File: config.mk
export PLATFORM = asap7
export DESIGN_NAME = nibble_serial_alu
export DESIGN_NICKNAME = d
export VERILOG_FILES = /design/src/rtl/alu_pkg.sv /design/src/rtl/nibble_alu_slice.sv /design/src/rtl/nibble_serial_alu.sv
export SDC_FILE = /design/constraint.sdc
export NUM_CORES = 1
export LEC_CHECK = 0
export ABC_AREA = 0
export BUFFER_PORTS_ARGS = -buffer_cell BUFx4_ASAP7_75t_R
export CAP_MARGIN = 10
export CORE_AREA = 2 2 11.7 11.9
export CORNER = BC
export CTS_CLUSTER_DIAMETER = 8
export DETAILED_ROUTE_END_ITERATION = 10
export DIE_AREA = 0 0 13.7 13.9
export GPL_ROUTABILITY_DRIVEN = 0
export PLACE_DENSITY = 0.79
export SETUP_SLACK_MARGIN = 20.0
export SLEW_MARGIN = 30
export SYNTH_ARGS = -nofsm -noshare
export SYNTH_HDL_FRONTEND = slang
export SYNTH_SLANG_ARGS = --single-unit
File: constraint.sdc
# times in ps, capacitances in fF
create_clock -name clk -period 360 [get_ports clk]
set_clock_uncertainty 10 [all_clocks]
set_input_delay 72 -clock clk [delete_from_list [all_inputs] [get_ports clk]]
set_output_delay 72 -clock clk [all_outputs]
set_load 1 [all_outputs]
File: src/rtl/alu_pkg.sv
// Shared definitions for the nibble-serial ALU: op-field encodings, the
// binvert bit position and the sequencing state type.
package alu_pkg;

  localparam logic [1:0] OP_AND = 2'b00;
  localparam logic [1:0] OP_OR  = 2'b01;
  localparam logic [1:0] OP_ADD = 2'b10;
  localparam logic [1:0] OP_SLT = 2'b11;

  // op[BINV] inverts B and doubles as the initial carry-in (subtract)
  localparam int BINV = 2;

  typedef enum logic [1:0] {
    IDLE = 2'b00,
    RUN  = 2'b01,
    DONE = 2'b10
  } state_t;

endpackage

File: src/rtl/nibble_alu_slice.sv
// Combinational 4-bit ALU slice: AND/OR/ADD/SLT on one nibble with carry
// in/out, plus the signed-overflow and sum-MSB signals needed at the top slice.
module nibble_alu_slice
  import alu_pkg::*;
(
  input  logic [3:0] a,
  input  logic [3:0] b,
  input  logic       binv,
  input  logic       cin,
  input  logic [1:0] op,
  output logic [3:0] result,
  output logic       cout,
  output logic       overflow,
  output logic       sum_msb
);

  logic [3:0] b_eff;
  logic [4:0] sum;
  logic       carry_into_msb;

  always_comb begin
    b_eff          = binv ? ~b : b;
    sum            = {1'b0, a} + {1'b0, b_eff} + {4'b0000, cin};
    carry_into_msb = a[3] ^ b_eff[3] ^ sum[3];
    cout           = sum[4];
    overflow       = carry_into_msb ^ sum[4];
    sum_msb        = sum[3];
    result         = sum[3:0];
    case (op)
      OP_AND:  result = a & b_eff;
      OP_OR:   result = a | b_eff;
      default: result = sum[3:0];
    endcase
  end

endmodule

File: src/rtl/nibble_serial_alu.sv
// Sequences WIDTH-bit ALU commands through one 4-bit slice, LSB nibble first,
// with valid/ready handshakes on the command and result sides.
module nibble_serial_alu
  import alu_pkg::*;
#(
  parameter int WIDTH = 16
) (
  input  logic             clk,
  input  logic             rst_n,
  input  logic             in_valid,
  output logic             in_ready,
  input  logic [WIDTH-1:0] in_a,
  input  logic [WIDTH-1:0] in_b,
  input  logic [2:0]       in_op,
  output logic             out_valid,
  input  logic             out_ready,
  output logic [WIDTH-1:0] out_result,
  output logic             out_cout,
  output logic             out_overflow,
  output logic             out_zero
);

  localparam int NIB = WIDTH / 4;
  localparam int CW  = (NIB > 1) ? $clog2(NIB) : 1;
  localparam logic [CW-1:0] LAST_NIB = CW'(NIB - 1);

  state_t           state_q, state_d;
  logic [WIDTH-1:0] a_q, a_d, b_q, b_d;
  logic [WIDTH-5:0] sh_q, sh_d;
  logic [WIDTH-1:0] res_q, res_d;
  logic [2:0]       op_q, op_d;
  logic             carry_q, carry_d;
  logic [CW-1:0]    cnt_q, cnt_d;
  logic             cout_q, cout_d;
  logic             ovf_q, ovf_d;
  logic             zero_q, zero_d;

  logic [3:0]       s_result;
  logic             s_cout, s_ovf, s_msb;
  logic [WIDTH-1:0] full_res, final_res;

  nibble_alu_slice u_slice (
    .a        (a_q[3:0]),
    .b        (b_q[3:0]),
    .binv     (op_q[BINV]),
    .cin      (carry_q),
    .op       (op_q[1:0]),
    .result   (s_result),
    .cout     (s_cout),
    .overflow (s_ovf),
    .sum_msb  (s_msb)
  );

  // On the last nibble the shift register plus the slice output is the full
  // word; SLT replaces it with the overflow-corrected sign of the sum.
  always_comb begin
    full_res  = {s_result, sh_q};
    final_res = full_res;
    if (op_q[1:0] == OP_SLT) begin
      final_res = {{(WIDTH-1){1'b0}}, s_msb ^ s_ovf};
    end
  end

  always_comb begin
    state_d = state_q;
    a_d     = a_q;
    b_d     = b_q;
    sh_d    = sh_q;
    res_d   = res_q;
    op_d    = op_q;
    carry_d = carry_q;
    cnt_d   = cnt_q;
    cout_d  = cout_q;
    ovf_d   = ovf_q;
    zero_d  = zero_q;
    case (state_q)
      IDLE: begin
        if (in_valid) begin
          a_d     = in_a;
          b_d     = in_b;
          op_d    = in_op;
          carry_d = in_op[BINV];
          cnt_d   = '0;
          sh_d    = '0;
          state_d = RUN;
        end
      end
      RUN: begin
        a_d     = a_q >> 4;
        b_d     = b_q >> 4;
        sh_d    = full_res[WIDTH-1:4];
        carry_d = s_cout;
        cnt_d   = cnt_q + CW'(1);
        if (cnt_q == LAST_NIB) begin
          res_d   = final_res;
          zero_d  = (final_res == '0);
          cout_d  = op_q[1] & s_cout;
          ovf_d   = op_q[1] & s_ovf;
          state_d = DONE;
        end
      end
      DONE: begin
        if (out_ready) begin
          state_d = IDLE;
        end
      end
      default: state_d = IDLE;
    endcase
  end

  always_ff @(posedge clk or negedge rst_n) begin
    if (!rst_n) begin
      state_q <= IDLE;
      a_q     <= '0;
      b_q     <= '0;
      sh_q    <= '0;
      res_q   <= '0;
      op_q    <= '0;
      carry_q <= 1'b0;
      cnt_q   <= '0;
      cout_q  <= 1'b0;
      ovf_q   <= 1'b0;
      zero_q  <= 1'b1;
    end else begin
      state_q <= state_d;
      a_q     <= a_d;
      b_q     <= b_d;
      sh_q    <= sh_d;
      res_q   <= res_d;
      op_q    <= op_d;
      carry_q <= carry_d;
      cnt_q   <= cnt_d;
      cout_q  <= cout_d;
      ovf_q   <= ovf_d;
      zero_q  <= zero_d;
    end
  end

  assign in_ready     = (state_q == IDLE);
  assign out_valid    = (state_q == DONE);
  assign out_result   = res_q;
  assign out_cout     = cout_q;
  assign out_overflow = ovf_q;
  assign out_zero     = zero_q;

endmodule
---- Word-level counts from Yosys, hierarchy flattened ----
Index checks and enable logic that the tools add are counted.
word-level totals
  bits in registers ....................... 71
  input port bits ......................... 39
  output and inout bits ................... 21
  logic and storage cells ................. 56
cells by class
  $add $sub $neg .......................... 3
  equal/unequal tests ..................... 8
  mux-type cells .......................... 17
  bitwise logic cells ..................... 9
  reduce and logical (&&, ||, !) cells .... 8
operator list
  cell                                            number
  one-hot mux 16 bit (2 select lines)             2
  2-to-1 mux 16 bit                               3
  one-hot mux 12 bit (2 select lines)             1
  zero test 16 bit                                1
  2-to-1 mux 12 bit                               1
  2-to-1 mux 2 bit                                4
  one-hot mux 4 bit (2 select lines)              1
  == test 2 bit (second input constant)           3
  one-hot mux 2 bit (3 select lines)              1
  AND reduction 2 bit                             3
  adder 4 x 4 -> 5 bit                            1
  adder 5 x 1 -> 5 bit                            1
  AND 4 bit                                       1
  == test 2 x 1 -> 1 bit (second input constant)  2
  zero test 2 bit                                 2
  2-to-1 mux 4 bit                                1
  inequality test 2 bit (second input constant)   2
  inverter 4 bit                                  1
  OR 4 bit                                        1
  one-hot mux 2 bit (2 select lines)              1
  bitwise XOR 1 bit                               4
  AND reduction 3 bit                             1
  adder 2 x 1 -> 2 bit (second input constant)    1
  AND 1 bit                                       2
  4 further kinds                                 4

---- Logic depth before layout (Yosys ltp) ----
Gate-level depths: netlist of the first run.
  depth in word-level cells ............... 9
  depth in mapped cells ................... 13
  mapped depth without buffers ............ 12

---- Hierarchy ----
A second synthesis of the first run with hierarchy kept.
second synthesis, totals
  cell total of the unflattened synthesis .. 399
  area, all modules ....................... 56.614 um^2
modules (own cells, without submodules)
  module             instances  cells an instance  area each (um^2)  seq. area each (um^2)
  nibble_serial_alu  1          335                49.995            26.915
  nibble_alu_slice   1          64                 6.619             0.000

---- Least setup slack after synthesis of the first run ----
No wires, ideal clock.
  kind .................................... reg-to-reg
  start ................................... reg op_q[2]
  end ..................................... reg zero_q (netlist: out_zero)
  library setup time ...................... 14.9 ps
  data arrival time ....................... 291.2 ps
  data required time ...................... 335.1 ps
  path slack .............................. 43.9 ps
  stages on the path, launching flop included .. 14
  path buffers ............................ 1
  period minus slack after synthesis ...... 316.1 ps
  cells stage by stage .................... DFFASRHQNx1 BUFx6f XOR2x2 FAx1 INVx1 AOI21x1 OA211x2 OR3x2 FAx1 AO21x1 OA21x2 AND3x1 AND4x1 AO32x1
between the ends
  longest elaborated chain between the ends .. 8
  elaborated cells on any way between the ends .. 12
  those cells by class .................... 2 x add/sub; 3 x mux; 6 x bitwise; 1 x reduce/logical
ends and longest elaborated chain
  element                 line                      source
  start, declared         nibble_serial_alu.sv:31   logic [2:0] op_q, op_d;
  start signal, assigned  nibble_serial_alu.sv:130  op_q <= op_d;
  2-to-1 mux 4 bit (*)    nibble_alu_slice.sv:22    b_eff = binv ? ~b : b;
  adder 4 x 4 -> 5 bit    nibble_alu_slice.sv:23    sum = {1'b0, a} + {1'b0, b_eff} + {4'b0000, cin};
  adder 5 x 1 -> 5 bit    nibble_alu_slice.sv:23
  bitwise XOR 1 bit       nibble_alu_slice.sv:24    carry_into_msb = a[3] ^ b_eff[3] ^ sum[3];
  bitwise XOR 1 bit       nibble_alu_slice.sv:26    overflow = carry_into_msb ^ sum[4];
  bitwise XOR 1 bit       nibble_serial_alu.sv:60   final_res = {{(WIDTH-1){1'b0}}, s_msb ^ s_ovf};
  2-to-1 mux 16 bit (*)   nibble_serial_alu.sv:59   if (op_q[1:0] == OP_SLT) begin
  zero test 16 bit (*)    nibble_serial_alu.sv:96   zero_d = (final_res == '0);
  end signal, assigned    nibble_serial_alu.sv:135  zero_q <= zero_d;
  end, declared           nibble_serial_alu.sv:36   logic zero_q, zero_d;
Mark *: on every way between the ends. The rest lies on a longest branch, timed or not.
A chain may end at the register's enable or synchronous reset.

---- Worst setup path after layout of the first run ----
  start ................................... reg b_q[0]
  end ..................................... reg zero_q (netlist: out_zero)
between the ends
  longest elaborated chain between the ends .. 9
  elaborated cells on any way between the ends .. 12
  those cells by class .................... 2 x add/sub; 3 x mux; 6 x bitwise; 1 x reduce/logical
ends and longest elaborated chain
  element                 line                      source
  start, declared         nibble_serial_alu.sv:28   logic [WIDTH-1:0] a_q, a_d, b_q, b_d;
  start signal, assigned  nibble_serial_alu.sv:115  b_q <= '0;
  start signal, assigned  nibble_serial_alu.sv:127  b_q <= b_d;
  inverter 4 bit          nibble_alu_slice.sv:22
  2-to-1 mux 4 bit (*)    nibble_alu_slice.sv:22
  adder 4 x 4 -> 5 bit    nibble_alu_slice.sv:23
  adder 5 x 1 -> 5 bit    nibble_alu_slice.sv:23
  bitwise XOR 1 bit       nibble_alu_slice.sv:24
  bitwise XOR 1 bit       nibble_alu_slice.sv:26
  bitwise XOR 1 bit       nibble_serial_alu.sv:60
  2-to-1 mux 16 bit (*)   nibble_serial_alu.sv:59
  zero test 16 bit (*)    nibble_serial_alu.sv:96
Marks and branches as above.

==> impl_metrics.csv, run 1 <==
group,metric,value,unit
global_route,grt_start_max_net_pins,72,
place,dp_hpwl,741.7,um
die,die_y,13.90,um
sta,fmax,3140,MHz
run,drv_cap,0,
drt,drc,0,
critical_path,crit_fanout,3,
critical_path,reg2reg_from,"b_q[0]$_DFFE_PN0P_",
run_status,status,"finished clean",
global_route,grt_pass1_wl,1629,um
clock_tree,cts_resized,0,
critical_path,critPathLaunch,"b_q[0]$_DFFE_PN0P_",
pwr,p_per_area,28960,nW/um2
clock_tree,clkTransAtPathRegs,28,ps
finish,fin_nets,508,
synth,yosys-top-cells-area,"DFFASRHQNx1 (51%), OA211x2 (6.3%), AOI21x1 (5.7%)",
die,fp.dieW,13.70,um
critical_path,crit_path_start_kind,"register",
critical_path,path_class,"reg -> reg",
critical_path,worstPathArrival,342,ps
synth,synth_seq_cells,71,
clock_tree,cts_sinks,71,
drt,drtIter0Drc,156,
drt,dr.pass1.iters,4,
synth,avgSynthCellArea,0.1549,um2
sta,drv_slew,0,
critical_path,crit_top_cell,"FAx1",
critical_path,path_cells,"XOR2x2 > FAx1 > INVx1 > AOI21x1 > OA211x2 > OR3x2 > FAx1 > AO21x1 > OA21x2 > AND3x1 > AND4x1 > AO32x1",
synth,postSynthCellCount,344,
sta,rsz0062_at_grt,"false",
synth,ys_types,26,
sta,tns,0,ps
critical_path,cp_top_family,"compound AO/OA/AOI/OAI gates",
drt,wl_per_cell,1.808,um
sta,slew_headroom,54.18,%
min_path,hp-class,"in -> async",
clock_tree,htree_levels,3,
pwr,leakage,28.82,nW
synth,netlist.area_leader.share,50.51,%
synth,mappedNetlistArea,53.29,um2
clock_tree,cts_tree,"done",
pwr,finalPower,0.001870,W
global_route,track_usage,6.419,%
finish,multiInputGateArea,22.80,um2
critical_path,crit_buf_inv,1,
clock_tree,root_buffer,"BUFx2",
die,start_util,57.04,%
finish,drive_gt1_share,30.57,%
global_route,grt_pass1_vias,3276,
drt,ant_nets,0,
clock_tree,postCtsSetupBuffers,0,
global_route,globalRouteOverflowTotal,0,
finish,seq_area,26.91,um2
clock_tree,clock_path_buffers,2,
critical_path,max_stage_delay,50,ps
finish,mostFrequentLayoutCells,"DFFASRHQNx1 (71), TIEHIx1 (71), BUFx4 (59)",
sta,post-route-period-util,88.48,%
synth,seq_area_frac_synth,50.51,%
clock_tree,clk_latency,48,ps
place,port_buffers,59,
drt,vias,3581,
drt,drt_wl_total,982,um
finish,synthToLayoutAreaGrowth,21.18,%
finish,n_antenna_cell,0,
sta,hold_viol_final,0,
die,dieArea,190.4,um2
sta,setup_viol,0,
clock_tree,hold_buffers,0,
die,core,93.43,um2
critical_path,critPathRequiredTime,383,ps
critical_path,crit_slowest_cell,"DFFASRHQNx1",
sta,finalCriticalPeriod,318.5,ps
critical_path,crit_path_end_kind,"register",
die,ioPinCount,60,
pwr,vdd_ir_drop_max,8772,uV
synth,yosys_warnings,1,
sta,tightest_slew,146.6,ps
die,std_cell_rows,36,
finish,fillers,516,
clock_tree,numCtsBuffers,9,
drt,vias_per_cell,6.595,
synth,yosys.area.top_type,"DFFASRHQNx1",
-- registers in the layout, summed over array words and instances, names as in the netlist, 2 cells and up --
signal and flops:
a_q 16, b_q 16, cnt_q 2, op_q 3
out_result 16, sh_q 12, state_q 2
-- through the flow --
stage	setup slack, ps	cell area, um2	util [%]	hold slack (ps)	std cells
floorplan	43.88	56.35	-	26.88	414
global placement	52.06	63.28	67.73	27.92	527
detailed placement	48.33	63.28	67.73	28.11	527
CTS	42.77	64.57	69.12	28.36	543
global route	34.48	64.57	69.12	26.21	543
finish	41.49	64.57	69.12	26.34	543
-- worst paths after layout --
| check | end | slack, ps | depth (start not counted) |
|---|---|---|---|
| min reg2reg | carry_q$_DFFE_PN0P_ | 28 | 1 |
| max | out_zero$_DFFE_PN1P_ | 41 | 12 |
| min | out_result[2]$_DFFE_PN0P_ | 26 | 1 |
| max reg2reg | out_zero$_DFFE_PN1P_ | 41 | 12 |
| min in group clk | carry_q$_DFFE_PN0P_ | 28 | 1 |
| max in group asynchronous | out_zero$_DFFE_PN1P_ | 248 | 1 |
-- area by class of cell --
type,count,share of cell area [%]
Timing Repair Buffer,64,10.09
Inverter,42,2.845
Tie cell,71,4.809
Sequential cell,71,41.68
Multi-Input combinational cell,207,35.31
Clock inverter,5,0.6096
Clock buffer,11,1.400
Tap cell,72,3.251
-- Yosys cell counts --
library cell and n:
AO221x1 2, TIEHIx1 1, XOR2x2 4, OR3x2 1
OAI22x1 13, AO32x1 10, XNOR2x1 2, OA211x2 29
MAJx2 6, AND4x1 3, BUFx2 22, OA31x2 1
BUFx6f 1, AND2x2 8, OAI21x1 16, OA21x2 9
INVx1 42, OR2x2 5, NAND2x1 33, AND3x1 4
AO21x1 11, AOI21x1 26, FAx1 3, NOR2x1 6
DFFASRHQNx1 71, OR3x1 15
-- worst reg2reg max path: cells and delay by family (launching register included) --
kind	cells	stage delay, ps
buf+inv	1	19
simple gates	3	68
fa+ha+maj	2	36
flops	1	50
compound gates	5	91
xor+xnor	1	31
-- cells by family after synthesis --
group | count (synthesis) | share of synthesized area [%]
other | 1 | 0.08208
buffers and inverters | 65 | 6.731
flip-flops | 71 | 50.51
AND/OR/NAND/NOR | 75 | 12.42
XOR/XNOR | 6 | 1.860
adder cells (fa/ha/maj) | 9 | 2.627
AO/OA/AOI/OAI | 117 | 25.77
-- routing by layer --
layer	global-route usage, %	vias up	share of wire [%]	routed length, um
M1	-	1349	-	-
M2	13.77	2001	36	351
M3	12.19	197	49	482
M4	3.128	34	11	109
M5	2.531	0	3.9	38
M6	0	0	0	0
M7	0	-	0	0
-- report_power, final --
group	internal, W	switching [W]
Sequential	0.000482	0.000145
Combinational	0.000536	0.000540
Clock	0.0000577	0.000109
Total	0.00108	0.000794
No activity file was read; power rests on OpenSTA's default activity.
==> inputs of run 2 (changes only) <==
--- a/config.mk
+++ b/config.mk
@@ -8,13 +8,13 @@
 export ABC_AREA = 0
 export BUFFER_PORTS_ARGS = -buffer_cell BUFx4_ASAP7_75t_R
 export CAP_MARGIN = 10
-export CORE_AREA = 2 2 11.7 11.9
+export CORE_AREA = 2 2 16.1 17.7
 export CORNER = BC
 export CTS_CLUSTER_DIAMETER = 8
 export DETAILED_ROUTE_END_ITERATION = 10
-export DIE_AREA = 0 0 13.7 13.9
+export DIE_AREA = 0 0 18.1 19.7
 export GPL_ROUTABILITY_DRIVEN = 0
-export PLACE_DENSITY = 0.79
+export PLACE_DENSITY = 0.41
 export SETUP_SLACK_MARGIN = 20.0
 export SLEW_MARGIN = 30
 export SYNTH_ARGS = -nofsm -noshare
==> run 2 against run 1 <==
Against the previous run: core utilization shrank 38 points; final area rose by 3.0%; fmax grew 1.1%; register-to-register slack better by 3 ps; combinational power about the same; critical path depth stayed put; global-route usage fell by 2.4 points; non-clock buffer count increased by 2; sequential share of layout area shrank 1.2 points; via count decreased by 3.0%; sequential power is essentially flat; largest cell class unchanged.
==> impl_metrics.csv, run 2 (same netlist as run 1, synthesis figures left out) <==
group,metric,value,unit
clock_tree,clk_latency,48,ps
clock_tree,postCtsSetupBuffers,0,
pwr,vdd_ir_drop_max,6108,uV
sta,finalCriticalPeriod,315.0,ps
finish,fin_cells,586,
global_route,track_usage,4.046,%
die,ioPinCount,60,
sta,tns,0,ps
sta,slew_headroom,52.64,%
finish,seq_area,26.91,um2
critical_path,crit_path_end_kind,"register",
drt,drt-m2-wl,487,um
sta,holdWs,28.24,ps
finish,fillers,1033,
place,dp.cells,571,
clock_tree,hold_buffers,0,
global_route,globalRouteOverflowTotal,0,
finish,n_antenna_cell,0,
clock_tree,cts_resized,0,
sta,fmax,3174,MHz
drt,m3_length,527,um
finish,drive_gt1_share,30.72,%
run_status,status,"finished clean",
drt,drt_wl_total,1155,um
sta,rsz0062_at_grt,"false",
clock_tree,cts_sinks,71,
sta,post-route-period-util,87.50,%
die,fp.dieW,18.10,um
critical_path,critPathRequiredTime,383,ps
min_path,hp-class,"reg -> reg",
pwr,leakage,29.56,nW
pwr,p_per_area,29140,nW/um2
critical_path,crit_fanout,3,
pwr,p_sw,0.0007952,W
sta,setup_viol,0,
place,dp_hpwl,841.2,um
pwr,pwr-share-comb,56.1,%
finish,fin_util,30.78,%
drt,dr.pass1.iters,4,
finish,mostFrequentLayoutCells,"DFFASRHQNx1 (71), TIEHIx1 (71), BUFx4 (68)",
clock_tree,clock_path_buffers,2,
run,drv_cap,0,
clock_tree,htree_levels,3,
die,start_util,24.66,%
finish,synthToLayoutAreaGrowth,24.79,%
sta,tightest_slew,151.5,ps
pwr,p_seq_share,32.4,%
die,dieArea,356.6,um2
critical_path,worstPathArrival,338,ps
pwr,power_frac_clock,11.5,%
pwr,p_sw_share,41.04,%
finish,multiInputGateArea,22.80,um2
sta,drv_slew,0,
place,port_buffers,59,
clock_tree,numCtsBuffers,9,
die,core,216.1,um2
sta,hold_viol_final,0,
drt,dr_wl_m4,112,um
critical_path,path_class,"reg -> reg",
drt,drc,0,
finish,fin_nets,510,
die,die_y,19.70,um
global_route,grt_start_max_net_pins,72,
drt,wl_per_cell,1.971,um
critical_path,crit_path_start_kind,"register",
clock_tree,clkTransAtPathRegs,16,ps
drt,vias,3473,
global_route,grt_pass1_vias,3256,
pwr,p_int,0.001142,W
drt,ant_nets,0,
drt,drtIter0Drc,53,
die,std_cell_rows,57,
drt,vias_per_cell,5.927,
clock_tree,root_buffer,"BUFx4",
global_route,grt_pass1_wl,1828,um
clock_tree,cts_tree,"done",
[run 2: cell count changes in the layout (fill, tap and decap cells not counted)]
cell    delta
BUFx3      +2
BUFx2     -10
BUFx4      +9
BUFx8      +2
BUFx12     +1
INVx3      -2
INVx5      -1
[run 2: layout make-up]
cell class | count | share of cell area, %
Inverter | 42 | 2.763
Clock inverter | 2 | 0.2193
Clock buffer | 13 | 2.521
Tap cell | 114 | 4.999
Multi-Input combinational cell | 207 | 34.29
Timing Repair Buffer | 66 | 10.06
Sequential cell | 71 | 40.47
Tie cell | 71 | 4.670
[run 2: critical path, cell delays in order, from the launching register on]
cell	delay [ps]
DFFASRHQNx1	48
XOR2x2	31
FAx1	19
INVx1	19
AOI21x1	8
OA211x2	28
OR3x2	29
FAx1	17
AO21x1	19
OA21x2	17
AND3x1	17
AND4x1	22
AO32x1	18
[run 2: worst paths after layout]
check                           slack, ps                 startpoint  cells past startpoint                         to
worst max register to register         45         b_q[0]$_DFFE_PN0P_                     12       out_zero$_DFFE_PN1P_
max in group asynchronous             254                      rst_n                      1       out_zero$_DFFE_PN1P_
worst min register to register         28  out_result[9]$_DFFE_PN0P_                      1  out_result[9]$_DFFE_PN0P_
worst max-delay path                   45         b_q[0]$_DFFE_PN0P_                     12       out_zero$_DFFE_PN1P_
min in group asynchronous              37                      rst_n                      1       out_cout$_DFFE_PN0P_
worst min-delay path                   28  out_result[9]$_DFFE_PN0P_                      1  out_result[9]$_DFFE_PN0P_
[run 2: power by group through the flow]
stage	Combinational, W	Sequential, W	Clock [W]
detailed placement	0.00110	0.000640	0
global route	0.00115	0.000641	0.000237
global placement	0.00110	0.000638	0
floorplan	0.000964	0.000597	0
finish	0.00109	0.000629	0.000222
CTS	0.00110	0.000632	0.000229
[run 2: per-layer routing]
| metal | up-vias | global-route usage, % | part of all wire, % |
|---|---|---|---|
| M7 | - | 0 | 0 |
| M6 | 0 | 0 | 0 |
| M5 | 0 | 1.193 | 2.4 |
| M4 | 26 | 2.551 | 9.7 |
| M3 | 128 | 7.237 | 46 |
| M2 | 1968 | 9.024 | 42 |
| M1 | 1351 | - | - |
[run 2: stage by stage]
step,setup slack [ps],instance area (um2),power [W]
2_1_floorplan,43.88,56.35,0.001560
3_3_place_gp,49.98,64.68,0.001736
5_1_grt,35.71,66.50,0.002027
3_5_place_dp,46.31,64.68,0.001742
4_1_cts,43.80,66.50,0.001964
6_report,44.99,66.50,0.001938
==> inputs of run 3 (changes only) <==
--- a/config.mk
+++ b/config.mk
@@ -8,13 +8,14 @@
 export ABC_AREA = 0
 export BUFFER_PORTS_ARGS = -buffer_cell BUFx4_ASAP7_75t_R
 export CAP_MARGIN = 10
-export CORE_AREA = 2 2 16.1 17.7
+export CORE_AREA = 2 2 14.9 16.3
 export CORNER = BC
+export CTS_BUF_LIST = BUFx4_ASAP7_75t_R BUFx8_ASAP7_75t_R BUFx16f_ASAP7_75t_R
 export CTS_CLUSTER_DIAMETER = 8
 export DETAILED_ROUTE_END_ITERATION = 10
-export DIE_AREA = 0 0 18.1 19.7
+export DIE_AREA = 0 0 16.9 18.3
 export GPL_ROUTABILITY_DRIVEN = 0
-export PLACE_DENSITY = 0.41
+export PLACE_DENSITY = 0.47
 export SETUP_SLACK_MARGIN = 20.0
 export SLEW_MARGIN = 30
 export SYNTH_ARGS = -nofsm -noshare
==> run 3 against run 2 <==
Against the previous run: final area decreased by 0.92%; die area decreased by 13%; first-iteration DRC count increased by 89%; worst setup slack got worse by 1.2 ps; non-clock buffer count decreased by 1; largest power group unchanged; critical endpoint unchanged; hold slack got worse by 0.32 ps; fmax decreased by 0.38%; wire length decreased by 4.6%; total power decreased by 1.4%; cell count decreased by 1.7%.
==> impl_metrics.csv, run 3 (same netlist as run 1, synthesis figures left out) <==
group,metric,value,unit
run_status,status,"finished clean",
sta,setup_slack,43.79,ps
finish,mostFrequentLayoutCells,"DFFASRHQNx1 (71), TIEHIx1 (71), BUFx4 (69)",
die,start_util,29.66,%
run,drv_cap,0,
clock_tree,clkTransAtPathRegs,18,ps
sta,tns,0,ps
drt,drtIter0Drc,100,
finish,fin_nets,509,
critical_path,worstPathArrival,339,ps
sta,setup_viol,0,
clock_tree,postCtsSetupBuffers,0,
drt,drt_wl_total,1102,um
sta,slew_headroom,53.10,%
clock_tree,cts_sinks,71,
critical_path,critPathRequiredTime,383,ps
clock_tree,clock_path_buffers,2,
drt,dr.pass1.iters,3,
global_route,grt_start_max_net_pins,72,
die,dieArea,309.3,um2
min_path,holdPathStages,1,
clock_tree,root_buffer,"BUFx4",
pwr,leakage,29.21,nW
global_route,grt_pass1_wl,1756,um
drt,ant_nets,0,
sta,finalCriticalPeriod,316.2,ps
drt,wl_per_cell,1.913,um
die,ioPinCount,60,
clock_tree,cts_tree,"done",
critical_path,path_class,"reg -> reg",
clock_tree,hold_buffers,0,
global_route,globalRouteOverflowTotal,0,
clock_tree,clk_latency,48,ps
sta,post-route-period-util,87.83,%
sta,tightest_slew,150.1,ps
sta,drv_slew,0,
pwr,p_per_area,29000,nW/um2
die,fp.dieW,16.90,um
min_path,hp-class,"reg -> reg",
critical_path,crit_fanout,3,
place,dp_hpwl,804,um
critical_path,crit_path_start_kind,"register",
drt,drc,0,
min_path,whs_endpoint,"out_result[3]$_DFFE_PN0P_",
drt,vias_per_cell,6.194,
pwr,vdd_ir_drop_max,7473,uV
die,std_cell_rows,52,
clock_tree,cts_resized,0,
drt,vias,3568,
global_route,grt_pass1_vias,3319,
critical_path,timing.rr.end,"out_zero$_DFFE_PN1P_",
place,dpl_worst_slack,46.72,ps
sta,rsz0062_at_grt,"false",
finish,synthToLayoutAreaGrowth,23.64,%
sta,fmax,3163,MHz
critical_path,reg2reg_from,"b_q[0]$_DFFE_PN0P_",
place,port_buffers,59,
global_route,track_usage,4.412,%
die,core,179.7,um2
die,die_y,18.30,um
clock_tree,htree_levels,3,
sta,hold_viol_final,0,
finish,n_antenna_cell,0,
clock_tree,numCtsBuffers,9,
critical_path,r2r_slack,44,ps
finish,drive_gt1_share,30.72,%
critical_path,reg2regPathDepth,12,
critical_path,crit_path_end_kind,"register",
min_path,holdCritStartpoint,"out_result[3]$_DFFE_PN0P_",
-- run 3: cell count changes in the layout (fill, tap and decap cells not counted), sizes merged --
cell	change
INV	+3
BUF	-3
-- run 3: stage by stage --
stage | total power (W) | instances | area, um2 | utilization, % | hold slack (ps)
after floorplan | 0.001560 | 414 | 56.35 | - | 26.88
after global placement | 0.001728 | 560 | 64.30 | 35.78 | 27.99
after detailed placement | 0.001735 | 560 | 64.30 | 35.78 | 28.18
after CTS | 0.001930 | 576 | 65.89 | 36.67 | 28.32
after global routing | 0.001999 | 576 | 65.89 | 36.67 | 28.10
final | 0.001911 | 576 | 65.89 | 36.67 | 27.92
-- run 3: worst max path at each step --
stage / startpoint / to / slack, ps / cells past startpoint
global placement: b_q[0]$_DFFE_PN0P_ / out_zero$_DFFE_PN1P_ / 51 / 12
detailed placement: b_q[0]$_DFFE_PN0P_ / out_zero$_DFFE_PN1P_ / 47 / 12
CTS: b_q[0]$_DFFE_PN0P_ / out_zero$_DFFE_PN1P_ / 42 / 12
global route: b_q[0]$_DFFE_PN0P_ / out_zero$_DFFE_PN1P_ / 34 / 12
finish: b_q[0]$_DFFE_PN0P_ / out_zero$_DFFE_PN1P_ / 44 / 12
floorplan: op_q[2]$_DFFE_PN0P_ / out_zero$_DFFE_PN1P_ / 44 / 13
-- run 3: worst max-delay path, cell delays in order, from the launching register on --
cell and delay [ps]:
DFFASRHQNx1 49, XOR2x2 31, FAx1 19, INVx1 19, AOI21x1 8, OA211x2 28, OR3x2 29, FAx1 17
AO21x1 19, OA21x2 17, AND3x1 17, AND4x1 21, AO32x1 18
-- run 3: where the power goes --
part | internal [W] | leakage, nW | switching (W)
Clock | 0.0000860 | 1.19 | 0.000113
Sequential | 0.000483 | 7.98 | 0.000144
Combinational | 0.000544 | 20.0 | 0.000541
-- run 3: cell type report --
type	instances	area (um2)
inverters	42	1.837
fillers	909	113.8
tie cells	71	3.106
repair buffers	65	6.605
well taps	104	3.033
multi-input cells	207	22.80
clock buffers	11	1.196
clock inverters	5	0.3937
flip-flops and latches	71	26.91
-- run 3: layer usage --
metal	GRT usage [%]	vias to the layer above	wire [um]
M7	0	-	0
M4	2.871	26	116
M1	-	1354	-
M6	0	0	0
M3	7.870	126	506
M2	9.813	2062	450
M5	1.295	0	28
